===== src/rtl/mem_bus_pkg.sv =====
// Shared types and constants for the memory bus arbiter.
// The arbiter top (mem_bus_arbiter) imports this package.
package mem_bus_pkg;

  // Arbiter FSM states.
  typedef enum logic [1:0] {
    IDLE  = 2'd0,
    BUS_I = 2'd1,
    BUS_D = 2'd2
  } arb_state_e;

  // Access size encoding, shared by d_size and BSIZE.
  localparam logic [1:0] SZ_WORD = 2'b00;
  localparam logic [1:0] SZ_HALF = 2'b01;
  localparam logic [1:0] SZ_BYTE = 2'b10;

  // Command latched at grant and frozen for the whole bus transaction.
  typedef struct packed {
    logic [31:0] addr;
    logic        write;
    logic [1:0]  size;
    logic [31:0] wdata;
  } bus_cmd_t;

  // Fetches are always word-sized reads with no write data.
  function automatic bus_cmd_t fetch_cmd(input logic [31:0] addr);
    bus_cmd_t c;
    c.addr  = addr;
    c.write = 1'b0;
    c.size  = SZ_WORD;
    c.wdata = 32'h0;
    return c;
  endfunction

  // Load/store command, taken verbatim from the data port.
  function automatic bus_cmd_t data_cmd(input logic [31:0] addr,
                                        input logic        write,
                                        input logic [1:0]  size,
                                        input logic [31:0] wdata);
    bus_cmd_t c;
    c.addr  = addr;
    c.write = write;
    c.size  = size;
    c.wdata = wdata;
    return c;
  endfunction

endpackage


===== src/rtl/mem_bus_arbiter_timeout_ctr.sv =====
// bus_timeout_ctr: wait-cycle counter for the memory bus arbiter.
// Counts cycles while enable_i is high and flags the cycle in which the
// count reaches TIMEOUT_CYCLES. Only instantiated when the arbiter is
// built with MEM_BUS_ARB_TIMEOUT_EN defined.
module bus_timeout_ctr #(
  parameter int unsigned TIMEOUT_CYCLES = 255,
  parameter int unsigned TO_W           = 8
) (
  input  logic clk,
  input  logic rst,
  input  logic clear_i,
  input  logic enable_i,
  output logic expired_o
);

  localparam logic [TO_W-1:0] LIMIT = TO_W'(TIMEOUT_CYCLES);

  logic [TO_W-1:0] cnt_q;
  logic [TO_W-1:0] cnt_d;
  logic [TO_W-1:0] cnt_inc;

  assign cnt_inc = cnt_q + 1'b1;

  // Expired in the wait cycle whose increment lands on the limit, so the
  // abort takes effect at the end of the TIMEOUT_CYCLES-th wait cycle.
  assign expired_o = enable_i & (cnt_inc == LIMIT);

  // Next count: clear wins, saturate at the limit.
  always_comb begin
    cnt_d = cnt_q;
    if (clear_i) begin
      cnt_d = '0;
    end else if (enable_i && (cnt_q != LIMIT)) begin
      cnt_d = cnt_inc;
    end
  end

  // Counter register.
  always_ff @(posedge clk or negedge rst) begin
    if (!rst) begin
      cnt_q <= '0;
    end else begin
      cnt_q <= cnt_d;
    end
  end

endmodule


===== src/rtl/mem_bus_arbiter.sv =====
// mem_bus_arbiter: shares one external memory bus between the instruction
// fetch port and the load/store data port. Data has fixed priority.
// Optional build macro MEM_BUS_ARB_TIMEOUT_EN adds a wait-cycle timeout that
// aborts a transaction and pulses bus_err; without it the FSM waits forever
// for BACK_n and bus_err is constant 0.
//
// Handshake: a requester raises req with its fields and holds them until it
// sees its ready pulse (one cycle). A request is only eligible while the
// same requester's ready is low, which masks the cycle in which it is still
// dropping req. Fields are sampled once at grant; later changes are ignored.
module mem_bus_arbiter
  import mem_bus_pkg::*;
#(
  parameter int unsigned TIMEOUT_CYCLES = 255,
  parameter int unsigned TO_W           = 8
) (
  input  logic        clk,
  input  logic        rst,
  // fetch port
  input  logic        if_req,
  input  logic [31:0] if_addr,
  output logic [31:0] if_rdata,
  output logic        if_ready,
  // data port
  input  logic        d_req,
  input  logic        d_write,
  input  logic [1:0]  d_size,
  input  logic [31:0] d_addr,
  input  logic [31:0] d_wdata,
  output logic [31:0] d_rdata,
  output logic        d_ready,
  // core status
  output logic        stall,
  output logic        bus_err,
  // external memory bus
  output logic [31:0] BAD,
  output logic        BREQ,
  output logic        BWRITE,
  output logic [1:0]  BSIZE,
  output logic [31:0] BDT_o,
  output logic        BDT_oe,
  input  logic [31:0] BDT_i,
  input  logic        BACK_n
);

  arb_state_e  state_q, state_d;
  bus_cmd_t    cmd_q, cmd_d;
  logic [31:0] if_rdata_q, if_rdata_d;
  logic [31:0] d_rdata_q, d_rdata_d;
  logic        if_ready_q, if_ready_d;
  logic        d_ready_q, d_ready_d;
  logic        bus_err_q, bus_err_d;

  logic        busy;
  logic        ack;
  logic        abort;
  logic        d_elig;
  logic        if_elig;

  assign busy    = (state_q != IDLE);
  // BACK_n only matters while a transaction is on the bus.
  assign ack     = busy & ~BACK_n;
  assign d_elig  = d_req & ~d_ready_q;
  assign if_elig = if_req & ~if_ready_q;

`ifdef MEM_BUS_ARB_TIMEOUT_EN
  logic to_expired;

  // Counter is held clear in IDLE, so it starts from zero at every grant.
  bus_timeout_ctr #(
    .TIMEOUT_CYCLES(TIMEOUT_CYCLES),
    .TO_W          (TO_W)
  ) u_timeout (
    .clk      (clk),
    .rst      (rst),
    .clear_i  (~busy),
    .enable_i (busy & BACK_n),
    .expired_o(to_expired)
  );

  // An acknowledge in the same cycle as the timeout completes normally.
  assign abort = to_expired & ~ack;
`else
  logic [TO_W-1:0] unused_timeout_cfg;

  assign unused_timeout_cfg = TO_W'(TIMEOUT_CYCLES);
  assign abort              = 1'b0;
`endif

  // Next-state and datapath: arbitrate in IDLE, complete on ack or abort.
  always_comb begin
    state_d    = state_q;
    cmd_d      = cmd_q;
    if_rdata_d = if_rdata_q;
    d_rdata_d  = d_rdata_q;
    if_ready_d = 1'b0;
    d_ready_d  = 1'b0;
    bus_err_d  = 1'b0;
    unique case (state_q)
      IDLE: begin
        if (d_elig) begin
          state_d = BUS_D;
          cmd_d   = data_cmd(d_addr, d_write, d_size, d_wdata);
        end else if (if_elig) begin
          state_d = BUS_I;
          cmd_d   = fetch_cmd(if_addr);
        end
      end
      BUS_I: begin
        if (ack) begin
          state_d    = IDLE;
          if_rdata_d = BDT_i;
          if_ready_d = 1'b1;
        end else if (abort) begin
          state_d    = IDLE;
          if_rdata_d = 32'h0;
          if_ready_d = 1'b1;
          bus_err_d  = 1'b1;
        end
      end
      BUS_D: begin
        if (ack) begin
          state_d   = IDLE;
          d_rdata_d = cmd_q.write ? 32'h0 : BDT_i;
          d_ready_d = 1'b1;
        end else if (abort) begin
          state_d   = IDLE;
          d_rdata_d = 32'h0;
          d_ready_d = 1'b1;
          bus_err_d = 1'b1;
        end
      end
      default: begin
        state_d = IDLE;
      end
    endcase
  end

  // State, command and response registers; reset abandons any transaction.
  always_ff @(posedge clk or negedge rst) begin
    if (!rst) begin
      state_q    <= IDLE;
      cmd_q      <= '0;
      if_rdata_q <= 32'h0;
      d_rdata_q  <= 32'h0;
      if_ready_q <= 1'b0;
      d_ready_q  <= 1'b0;
      bus_err_q  <= 1'b0;
    end else begin
      state_q    <= state_d;
      cmd_q      <= cmd_d;
      if_rdata_q <= if_rdata_d;
      d_rdata_q  <= d_rdata_d;
      if_ready_q <= if_ready_d;
      d_ready_q  <= d_ready_d;
      bus_err_q  <= bus_err_d;
    end
  end

  assign if_rdata = if_rdata_q;
  assign if_ready = if_ready_q;
  assign d_rdata  = d_rdata_q;
  assign d_ready  = d_ready_q;
  assign bus_err  = bus_err_q;

  assign stall    = (if_req & ~if_ready_q) | (d_req & ~d_ready_q);

  assign BREQ     = busy;
  assign BAD      = cmd_q.addr;
  assign BWRITE   = busy & cmd_q.write;
  assign BSIZE    = cmd_q.size;
  assign BDT_o    = cmd_q.wdata;
  assign BDT_oe   = BREQ & BWRITE;

endmodule


===== config.mk =====
export PLATFORM = ihp-sg13g2
export DESIGN_NAME = mem_bus_arbiter
export DESIGN_NICKNAME = d
export VERILOG_FILES = /design/src/rtl/mem_bus_pkg.sv /design/src/rtl/mem_bus_arbiter_timeout_ctr.sv /design/src/rtl/mem_bus_arbiter.sv
export SDC_FILE = /design/constraint.sdc
export NUM_CORES = 1
export LEC_CHECK = 0
export BUFFER_PORTS_ARGS = -buffer_cell sg13g2_buf_2
export CAP_MARGIN = 25
export CORE_AREA = 18 18 191 194
export DETAILED_ROUTE_END_ITERATION = 8
export DIE_AREA = 0 0 209 212
export PLACE_DENSITY_LB_ADDON = 0.2
export SKIP_CTS_REPAIR_TIMING = 1
export SLEW_MARGIN = 10
export SYNTH_ARGS = -nofsm -noshare
export SYNTH_HDL_FRONTEND = slang
export SYNTH_HIERARCHICAL = 1
export SYNTH_SLANG_ARGS = --single-unit

===== constraint.sdc =====
create_clock -name clk -period 1.6 [get_ports clk]
set_input_delay 0 -clock clk [delete_from_list [all_inputs] [get_ports clk]]
set_output_delay 0 -clock clk [all_outputs]
set_load 0.01 [all_outputs]

==> qor.csv, run 1 <==
stage,metric,value,unit
detailed_routing,DR DRC count,0,
synthesis,synth warn,3,
cells_and_area,final instance area,0.0169,mm^2
timing,fin crit period,1.51,ns
critical_path,worst-path cell chain,"nor2b_1, buf_1, buf_1, mux2_1, dlygate4sd3_1, mux2_1",
placed_design,area post-placement,0.0132,mm^2
placed_design,PortBufs,271,
timing,slew margin rel.,0.900,
floorplanning,I/O pin cnt,273,
detailed_routing,vias,5101,
critical_path,Startpoint Class,flip-flop,
power,Lkg Pwr,0.988,uW
critical_path,crit-path leading delay family,buffers and inverters,
clock_tree,CTS Sinks,135,
grt,first-pass GRT wire length,38.4,mm
floorplanning,total die area,0.0443,mm^2
timing,fin crit share,0.944,
critical_path,CP max stage delay,0.39,ns
hold_path,Hold Crit Class,in -> reg,
timing,Layout Skew,0.00509,ns
timing,Fmax,662,MHz
placed_design,GPL Wtd Cong,0.579,
timing,Max Slew Vio Count,0,
clock_tree,clock slew at reported path FFs,0.03,ns
timing,max-fanout violation count,1,
synthesis,Synth Net Count,653,
critical_path,Crit Path Max Fanout,7,
clock_tree,H-tree depth,5,
clock_tree,Worst-Skew Late Latency,0.36,ns
status,failing checks,fanout limit,
clock_tree,CTS Buf Count,49,
cells_and_area,antenna cells,0,
synthesis,top cell type by total area after synthesis,dfrbpq_1,
critical_path,worst reg2reg setup slack,0.09,ns
placed_design,DPL Wire Length,21.0,mm
clock_tree,CTS Root Cell,buf_8,
critical_path,CP Class,reg -> reg,
power,pwr dens,925,mW/mm^2
floorplanning,Initial Utilization,0.374,
detailed_routing,final wirelength,28.8,mm
status,status,"complete, but fails checks",
synthesis,post-synthesis cell count,517,
critical_path,"Buf+Inv Stages, Crit Path",3,
critical_path,CP Data Arrival Time,1.75,ns
detailed_routing,Initial DRT Pass Iterations,4,
clock_tree,TritonCTS clock tree,built,
critical_path,WP data required,1.84,ns
grt,GRT Overall Usage,0.0770,
synthesis,Commonest cells post-synth,"dfrbpq_1 (135), mux2_1 (128), buf_1 (75)",
synthesis,"Seq/Total Area, Yosys",0.591,
power,peak supply drop,9.38,mV
synthesis,top-area cell type share of the netlist area,0.591,
clock_tree,maximum clock insertion buffer count,3,
critical_path,slowest CP cell,dlygate4sd3_1,
timing,final setup vio count,0,
floorplanning,Tapcells,0,
floorplanning,Die Ht,212,um
cells_and_area,Layout Cells excl Fill,949,
flow_run,Max-Cap Viols,0,
critical_path,CP Capture Type,flip-flop,
synthesis,cell with the most instances after synthesis,dfrbpq_1,
grt,largest net degree at the start of global routing,17,
floorplanning,Core Area,0.0300,mm^2
timing,final hold violation count,0,
floorplanning,cell row count,46,
cells_and_area,Final nets,1080,
floorplanning,Die W,209,um
synthesis,"top cells by area, synth","dfrbpq_1 (59%), mux2_1 (21%), buf_1 (4.9%), nand3_1 (3.0%), o21ai_1 (3.0%)",
synthesis,synthesized area per cell,21.7,um^2
placed_design,placed instance count,759,
grt,GRT overflow,0,
synthesis,area of the mapped netlist,0.0112,mm^2
grt,initial antenna violation count,0,
timing,Worst Max-Slew Pin Slew,0.251,ns
grt,vias in the first global route,5024,
detailed_routing,Initial DRC Count,261,
synthesis,Yosys cell types,20,
synthesis,prevailing post-synth register cell,dfrbpq_1,
cells_and_area,fraction of final layout cells sized beyond drive strength 1,0.350,
detailed_routing,routed length per instance,30.3,um
cells_and_area,Area growth syn-to-layout,51.2,%
detailed_routing,Post-DRT Antenna Nets,0,
synthesis,#FFs+latches synth,135,
detailed_routing,drt via density,5.38,
==> path summary, 6_finish.rpt <==
check	start	end	depth (start not counted)
max in group asynchronous	rst	if_rdata[0]	3
worst max register to register	d_ready	BAD[20]	6
min in group asynchronous	rst	d_rdata[30]	2
worst max-delay path	d_ready	BAD[20]	6
worst min-delay path	d_req	state_q[0]	4
worst min register to register	BDT_o[26]	BDT_o[26]	2
==> metrics by stage <==
step	util	setup WS (ns)	hold slack (ns)	setup TNS [ns]	total power, uW
final	0.565	0.0897	0.00589	0	15700
after global routing	0.565	-0.0180	0.00289	-0.0382	16400
after CTS	0.492	0.140	-0.221	0	15500
after detailed placement	0.441	0.357	0.169	0	11300
after global placement	0.441	0.406	0.163	0	11200
after floorplan	-	0.649	0.0970	0	9820
==> worst min-delay path, stage by stage <==
cell,delay [ns]
buf_2,0.06
nand2b_1,0.08
a21o_1,0.12
o21ai_1,0.06
==> cell type report <==
class	instances	area, um^2
Tie cell	1	7.26
Inverter	38	212
Clock buffer	49	1500
Clock inverter	7	38.1
Fill cell	1503	13000
Multi-Input combinational cell	244	3380
Sequential cell	135	6610
Timing Repair Buffer	475	5180
==> registers in the layout, indices dropped and copies added, names as in the netlist <==
signal and cells:
cmd_q 1, d_ready 1, BSIZE 2, if_ready 1, BDT_o 32, if_rdata 32
state_q 2, d_rdata 32, BAD 32
==> where the power goes <==
| part | internal, uW | switching [uW] |
|---|---|---|
| combinational | 2320 | 1890 |
| clock | 2970 | 1210 |
| sequential | 6740 | 536 |
==> cells by family after synthesis <==
logic type | Yosys count | share of synthesized area
muxes | 128 | 0.207
AOI/OAI and AO/OA | 39 | 0.0324
and+or+nand+nor | 77 | 0.0622
DFF | 135 | 0.591
other | 1 | 0.000648
buffers and inverters | 137 | 0.107
==> layer usage <==
layer / part of all wire / vias up / GRT usage / wire, um
Metal1: - / 2630 / - / -
Metal2: 0.57 / 2380 / 0.197 / 16300
Metal3: 0.40 / 91 / 0.119 / 11500
Metal4: 0.033 / 0 / 0.00211 / 954
Metal5: 0 / - / 0 / 0
==> layout by cell type, fill, tap and decap left out, types with 33 or more instances in the layout <==
cell type / netlist / layout
nand3_1: 37 / 37
nor2b_1: 33 / 33
inv_1: 37 / 44
dfrbpq_1: 135 / 135
buf_2: 9 / 279
dlygate4sd3_1: 0 / 134
buf_8: 5 / 33
buf_1: 75 / 61
mux2_1: 128 / 128
o21ai_1: 37 / 37
(Power assumes the default switching activity.)
==> run 2: changes to the inputs <==
--- a/config.mk
+++ b/config.mk
@@ -7,6 +7,8 @@
 export LEC_CHECK = 0
 export BUFFER_PORTS_ARGS = -buffer_cell sg13g2_buf_2
 export CAP_MARGIN = 25
+export CELL_PAD_IN_SITES_DETAIL_PLACEMENT = 1
+export CELL_PAD_IN_SITES_GLOBAL_PLACEMENT = 1
 export CORE_AREA = 18 18 191 194
 export DETAILED_ROUTE_END_ITERATION = 8
 export DIE_AREA = 0 0 209 212
==> qor.csv, run 2 (synthesis results as in run 1) <==
stage,metric,value,unit,change
timing,slew margin rel.,0.900,,about the same
placed_design,DPL Wire Length,22.7,mm,+8.2%
power,peak supply drop,9.01,mV,-4.0%
timing,fin crit share,0.898,,-0.0463
cells_and_area,Final nets,1087,,+0.65%
timing,tightest hold margin,-0.00255,ns,-0.00845 ns
timing,setup_tns,0,ns,unchanged
critical_path,most frequent CP cell,mux2_1,,
timing,Layout Skew,0.00763,ns,+0.00253 ns
critical_path,slowest CP cell,dlygate4sd3_1,,
detailed_routing,Initial DRT Pass Iterations,4,,unchanged
clock_tree,clock slew at reported path FFs,0.02,ns,about the same
detailed_routing,routed length per instance,32.7,um,+7.8%
placed_design,PortBufs,271,,unchanged
timing,max-fanout violation count,1,,unchanged
clock_tree,TritonCTS clock tree,built,,
hold_path,hold path start,if_req,,
status,failing checks,"hold timing, fanout limit",,
hold_path,Hold Path Stages,4,,unchanged
critical_path,CP Class,reg -> reg,,
timing,fin crit period,1.44,ns,-0.0741 ns
power,pwr dens,932,mW/mm^2,+0.70%
timing,final hold violation count,1,,+1
timing,RSZ-0062 raised after global routing,false,,
timing,Fmax,696,MHz,+5.2%
critical_path,Startpoint Class,flip-flop,,
floorplanning,Die Ht,212,um,unchanged
critical_path,worst reg2reg setup slack,0.16,ns,+0.07 ns
floorplanning,I/O pin cnt,273,,unchanged
floorplanning,total die area,0.0443,mm^2,unchanged
timing,Worst Max-Slew Pin Slew,0.250,ns,-0.00134 ns
detailed_routing,DR DRC count,0,,unchanged
detailed_routing,vias,5179,,+1.5%
critical_path,Crit Path Max Fanout,8,,+1
hold_path,WHS Endpoint,state_q[0],,
clock_tree,maximum clock insertion buffer count,3,,unchanged
detailed_routing,Initial DRC Count,267,,+2.3%
cells_and_area,fraction of final layout cells sized beyond drive strength 1,0.351,,+0.00162
floorplanning,cell row count,46,,unchanged
grt,largest net degree at the start of global routing,17,,unchanged
timing,final setup vio count,0,,unchanged
clock_tree,H-tree depth,5,,unchanged
cells_and_area,final instance area,0.0170,mm^2,+0.46%
detailed_routing,drt via density,5.42,,+0.79%
detailed_routing,final wirelength,31.2,mm,+8.6%
critical_path,worst-path cell chain,"nor2b_1, buf_8, buf_1, mux2_1, dlygate4sd3_1, mux2_1",,
clock_tree,CTS Sinks,135,,unchanged
clock_tree,CTS Buf Count,49,,unchanged
floorplanning,Tapcells,0,,unchanged
cells_and_area,Area growth syn-to-layout,51.9,%,
flow_run,Max-Cap Viols,0,,unchanged
hold_path,Hold Crit Class,in -> reg,,
grt,initial antenna violation count,0,,unchanged
cells_and_area,final core occ,0.568,,+0.00260
floorplanning,Core Area,0.0300,mm^2,unchanged
placed_design,area post-placement,0.0133,mm^2,+0.70%
cells_and_area,most frequent cells in the layout,"buf_2 (281), dfrbpq_1 (135), dlygate4sd3_1 (133)",,
critical_path,reg2reg end,BAD[22],,
cells_and_area,antenna cells,0,,unchanged
critical_path,Reg2Reg Depth,6,,unchanged
power,Pwr Total,15900,uW,+1.2%
clock_tree,CTS Root Cell,buf_8,,
floorplanning,Die W,209,um,unchanged
timing,Max Slew Vio Count,0,,unchanged
floorplanning,Initial Utilization,0.374,,unchanged
critical_path,WP data required,1.85,ns,about the same
detailed_routing,Post-DRT Antenna Nets,0,,unchanged
power,Lkg Pwr,0.893,uW,-9.7%
critical_path,CP Capture Type,flip-flop,,
clock_tree,Worst-Skew Late Latency,0.37,ns,about the same
critical_path,CP Data Arrival Time,1.69,ns,-0.06 ns
status,status,"complete, but fails checks",,
cells_and_area,Fillers,1803,,+20%
grt,first-pass GRT wire length,41.0,mm,+7.0%
grt,GRT overflow,0,,unchanged
critical_path,worst r2r src,d_ready,,
cells_and_area,"most common cell after layout, fill and taps aside",buf_2,,
placed_design,GPL Wtd Cong,0.584,,+1.0%
grt,vias in the first global route,5242,,+4.3%
critical_path,CP max stage delay,0.40,ns,about the same
grt,GRT Overall Usage,0.0832,,+0.00617
## run 2: cell types whose count changed in the layout (fill, tap and decap cells not counted)
cell and delta:
buf_1 +4, buf_2 +2, dlygate4sd3_1 -1, buf_8 +2
## run 2: worst max-delay path, delay by kind of cell, from the launching register on
| kind | cells | cell delay, ns |
|---|---|---|
| buf+inv | 3 | 0.68 |
| simple gates | 1 | 0.13 |
| mux | 2 | 0.33 |
| flops | 1 | 0.18 |
## run 2: layout make-up
class	instances	area, um^2	share of cell area
multi-input cells	244	3380	0.199
clock inverters	7	38.1	0.00224
flip-flops and latches	135	6610	0.389
clock buffers	49	1500	0.0884
inverters	38	212	0.0125
repair buffers	482	5250	0.309
tie cells	1	7.26	0.000427
## run 2: worst max path at each step
stage	endpoint	slack, ns	from
6_report	BAD[22]	0.16	d_ready
3_5_place_dp	BDT_o[23]	0.36	state_q[1]
3_3_place_gp	BDT_o[28]	0.44	state_q[1]
4_1_cts	BDT_oe	0.09	state_q[1]
5_1_grt	BDT_oe	0.04	state_q[0]
2_1_floorplan	BAD[10]	0.65	state_q[1]
## run 2: through the flow
stage / hold slack [ns] / worst slack (ns) / cells
after floorplan: 0.0970 / 0.649 / 517
after global placement: 0.158 / 0.441 / 767
after detailed placement: 0.168 / 0.365 / 767
after CTS: -0.225 / 0.0873 / 823
after global routing: 0.00729 / 0.0427 / 956
final: -0.00255 / 0.164 / 956
## run 2: routing by layer
metal,up-vias,global-route usage,wire length (um)
Metal3,52,0.136,13200
Metal2,2475,0.201,17600
Metal5,-,0,0
Metal4,0,0.00352,480
Metal1,2652,-,-
## run 2: report_power, final
part / total, uW / switching [uW] / internal [uW]
Sequential: 7350 / 609 / 6740
Clock: 4230 / 1260 / 2970
Combinational: 4270 / 1920 / 2350
==> run 3: changes to the inputs <==
==> constraint.sdc (replaced) <==
create_clock -name clk -period 1.62 [get_ports clk]
set_input_delay 0 -clock clk [delete_from_list [all_inputs] [get_ports clk]]
set_output_delay 0 -clock clk [all_outputs]
set_load 0.1 [all_outputs]
==> qor.csv, run 3 (synthesis results as in run 1) <==
stage,metric,value,unit,change
status,status,"complete, but fails checks",,
status,failing checks,fanout limit,,
cells_and_area,"most common cell after layout, fill and taps aside",buf_2,,
floorplanning,Tapcells,0,,unchanged
placed_design,Post-Place Setup Slack,0.356,ns,-0.00928 ns
timing,Fmax,663,MHz,-4.8%
placed_design,placed instance count,761,,-0.78%
detailed_routing,final wirelength,31.7,mm,+1.5%
timing,max-fanout violation count,1,,unchanged
floorplanning,Initial Utilization,0.374,,unchanged
timing,fin crit period,1.51,ns,+0.0722 ns
power,peak supply drop,13.1,mV,+45%
grt,largest net degree at the start of global routing,17,,unchanged
floorplanning,Die W,209,um,unchanged
power,switching pwr,8620,uW,+130%
placed_design,DPL Wire Length,22.7,mm,-0.18%
timing,RSZ-0062 raised after global routing,false,,
critical_path,WP data required,1.87,ns,+0.02 ns
detailed_routing,vias,5236,,+1.1%
critical_path,reg2reg end,BAD[22],,
critical_path,CP Data Arrival Time,1.75,ns,+0.06 ns
cells_and_area,final core occ,0.567,,-0.00115
grt,first-pass GRT wire length,41.8,mm,+1.9%
timing,tightest hold margin,0.0428,ns,+0.0454 ns
critical_path,worst r2r src,d_ready,,
grt,GRT overflow,0,,unchanged
power,sw frac,0.419,,+0.180
detailed_routing,routed length per instance,33.3,um,+2.0%
critical_path,CP startpoint,d_ready,,
clock_tree,CTS Sinks,135,,unchanged
detailed_routing,Initial DRT Pass Iterations,4,,unchanged
timing,slew margin rel.,0.901,,about the same
timing,Layout Skew,0.00634,ns,-0.00128 ns
power,pwr dens,1210,mW/mm^2,+30%
power,Flop pwr share,0.352,,-0.112
floorplanning,cell row count,46,,unchanged
cells_and_area,Area growth syn-to-layout,51.6,%,
power,Pint,12000,uW,-0.83%
power,clock power share,0.202,,-0.065
floorplanning,Die Ht,212,um,unchanged
clock_tree,TritonCTS clock tree,built,,
flow_run,Max-Cap Viols,0,,unchanged
critical_path,CP Capture Type,flip-flop,,
critical_path,Startpoint Class,flip-flop,,
cells_and_area,fraction of final layout cells sized beyond drive strength 1,0.349,,-0.00236
power,Comb pwr share,0.447,,+0.178
placed_design,GPL Wtd Cong,0.589,,+0.74%
critical_path,Reg2Reg Depth,6,,unchanged
detailed_routing,Initial DRC Count,244,,-8.6%
cells_and_area,Layout Cells excl Fill,951,,-0.52%
detailed_routing,Post-DRT Antenna Nets,0,,unchanged
cells_and_area,most frequent cells in the layout,"buf_2 (277), dfrbpq_1 (135), dlygate4sd3_1 (134)",,
floorplanning,total die area,0.0443,mm^2,unchanged
grt,vias in the first global route,5346,,+2.0%
grt,initial antenna violation count,0,,unchanged
timing,fin crit share,0.931,,+0.0335
cells_and_area,Fillers,1791,,-0.67%
grt,GRT Overall Usage,0.0845,,+0.00131
clock_tree,CTS Buf Count,49,,unchanged
floorplanning,I/O pin cnt,273,,unchanged
cells_and_area,antenna cells,0,,unchanged
timing,PnR worst setup slack,0.112,ns,-0.0522 ns
floorplanning,Core Area,0.0300,mm^2,unchanged
timing,final hold violation count,0,,-1
critical_path,worst reg2reg setup slack,0.11,ns,-0.05 ns
hold_path,Hold Crit Class,in -> async,,
cells_and_area,Final nets,1082,,-0.46%
timing,Max Slew Vio Count,0,,unchanged
placed_design,PortBufs,271,,unchanged
clock_tree,CTS Root Cell,buf_8,,
detailed_routing,drt via density,5.51,,+1.6%
clock_tree,H-tree depth,5,,unchanged
detailed_routing,DR DRC count,0,,unchanged
critical_path,CP Class,reg -> reg,,
clock_tree,maximum clock insertion buffer count,3,,unchanged
clock_tree,Worst-Skew Late Latency,0.37,ns,about the same
critical_path,Worst Setup EP,BAD[22],,
timing,setup_tns,0,ns,unchanged
power,Lkg Pwr,0.901,uW,+1.0%
clock_tree,clock slew at reported path FFs,0.02,ns,about the same
timing,final setup vio count,0,,unchanged
timing,Worst Max-Slew Pin Slew,0.248,ns,-0.00166 ns
critical_path,Crit Path Max Fanout,8,,unchanged
## run 3: stage by stage
step           total power, uW  instance area, um^2
2_1_floorplan            14600                11200
3_3_place_gp             16100                13200
3_5_place_dp             16200                13200
4_1_cts                  20400                14800
5_1_grt                  21300                17000
6_report                 20600                17000
## run 3: metal layers
| layer | vias up | routed length (um) | part of all wire | track usage |
|---|---|---|---|---|
| Metal1 | 2647 | - | - | - |
| Metal2 | 2523 | 17900 | 0.56 | 0.205 |
| Metal3 | 66 | 13300 | 0.42 | 0.139 |
| Metal4 | 0 | 517 | 0.016 | 0.00191 |
| Metal5 | - | 0 | 0 | 0 |
## run 3: power groups by stage
stage	logic (uW)	clock network [uW]	registers, uW
detailed placement	8950	0	7250
floorplan	4970	0	9660
global placement	8840	0	7250
global route	9550	4370	7360
finish	9190	4160	7230
CTS	8970	4200	7240
## run 3: cell type report
cell class | instances | area, um^2 | share of cell area
clock buffer | 49 | 1500 | 0.0886
timing repair buffer | 477 | 5220 | 0.307
tie | 1 | 7.26 | 0.000427
multi-input combinational | 244 | 3380 | 0.199
clock inverter | 7 | 38.1 | 0.00224
sequential | 135 | 6610 | 0.390
inverter | 38 | 212 | 0.0125
## run 3: critical path, stage by stage, from the launching register on
cell and delay (ns):
dfrbpq_1 0.18, nor2b_1 0.10, buf_1 0.22, buf_1 0.19
mux2_1 0.19, dlygate4sd3_1 0.39, mux2_1 0.12
## run 3: worst min-delay path by stage
stage,startpoint,end
after floorplan,rst,BAD[0]
after CTS,d_wdata[15],BDT_o[15]
after detailed placement,d_wdata[6],BDT_o[6]
after global placement,d_wdata[22],BDT_o[22]
after global routing,rst,if_rdata[12]
final,rst,state_q[1]
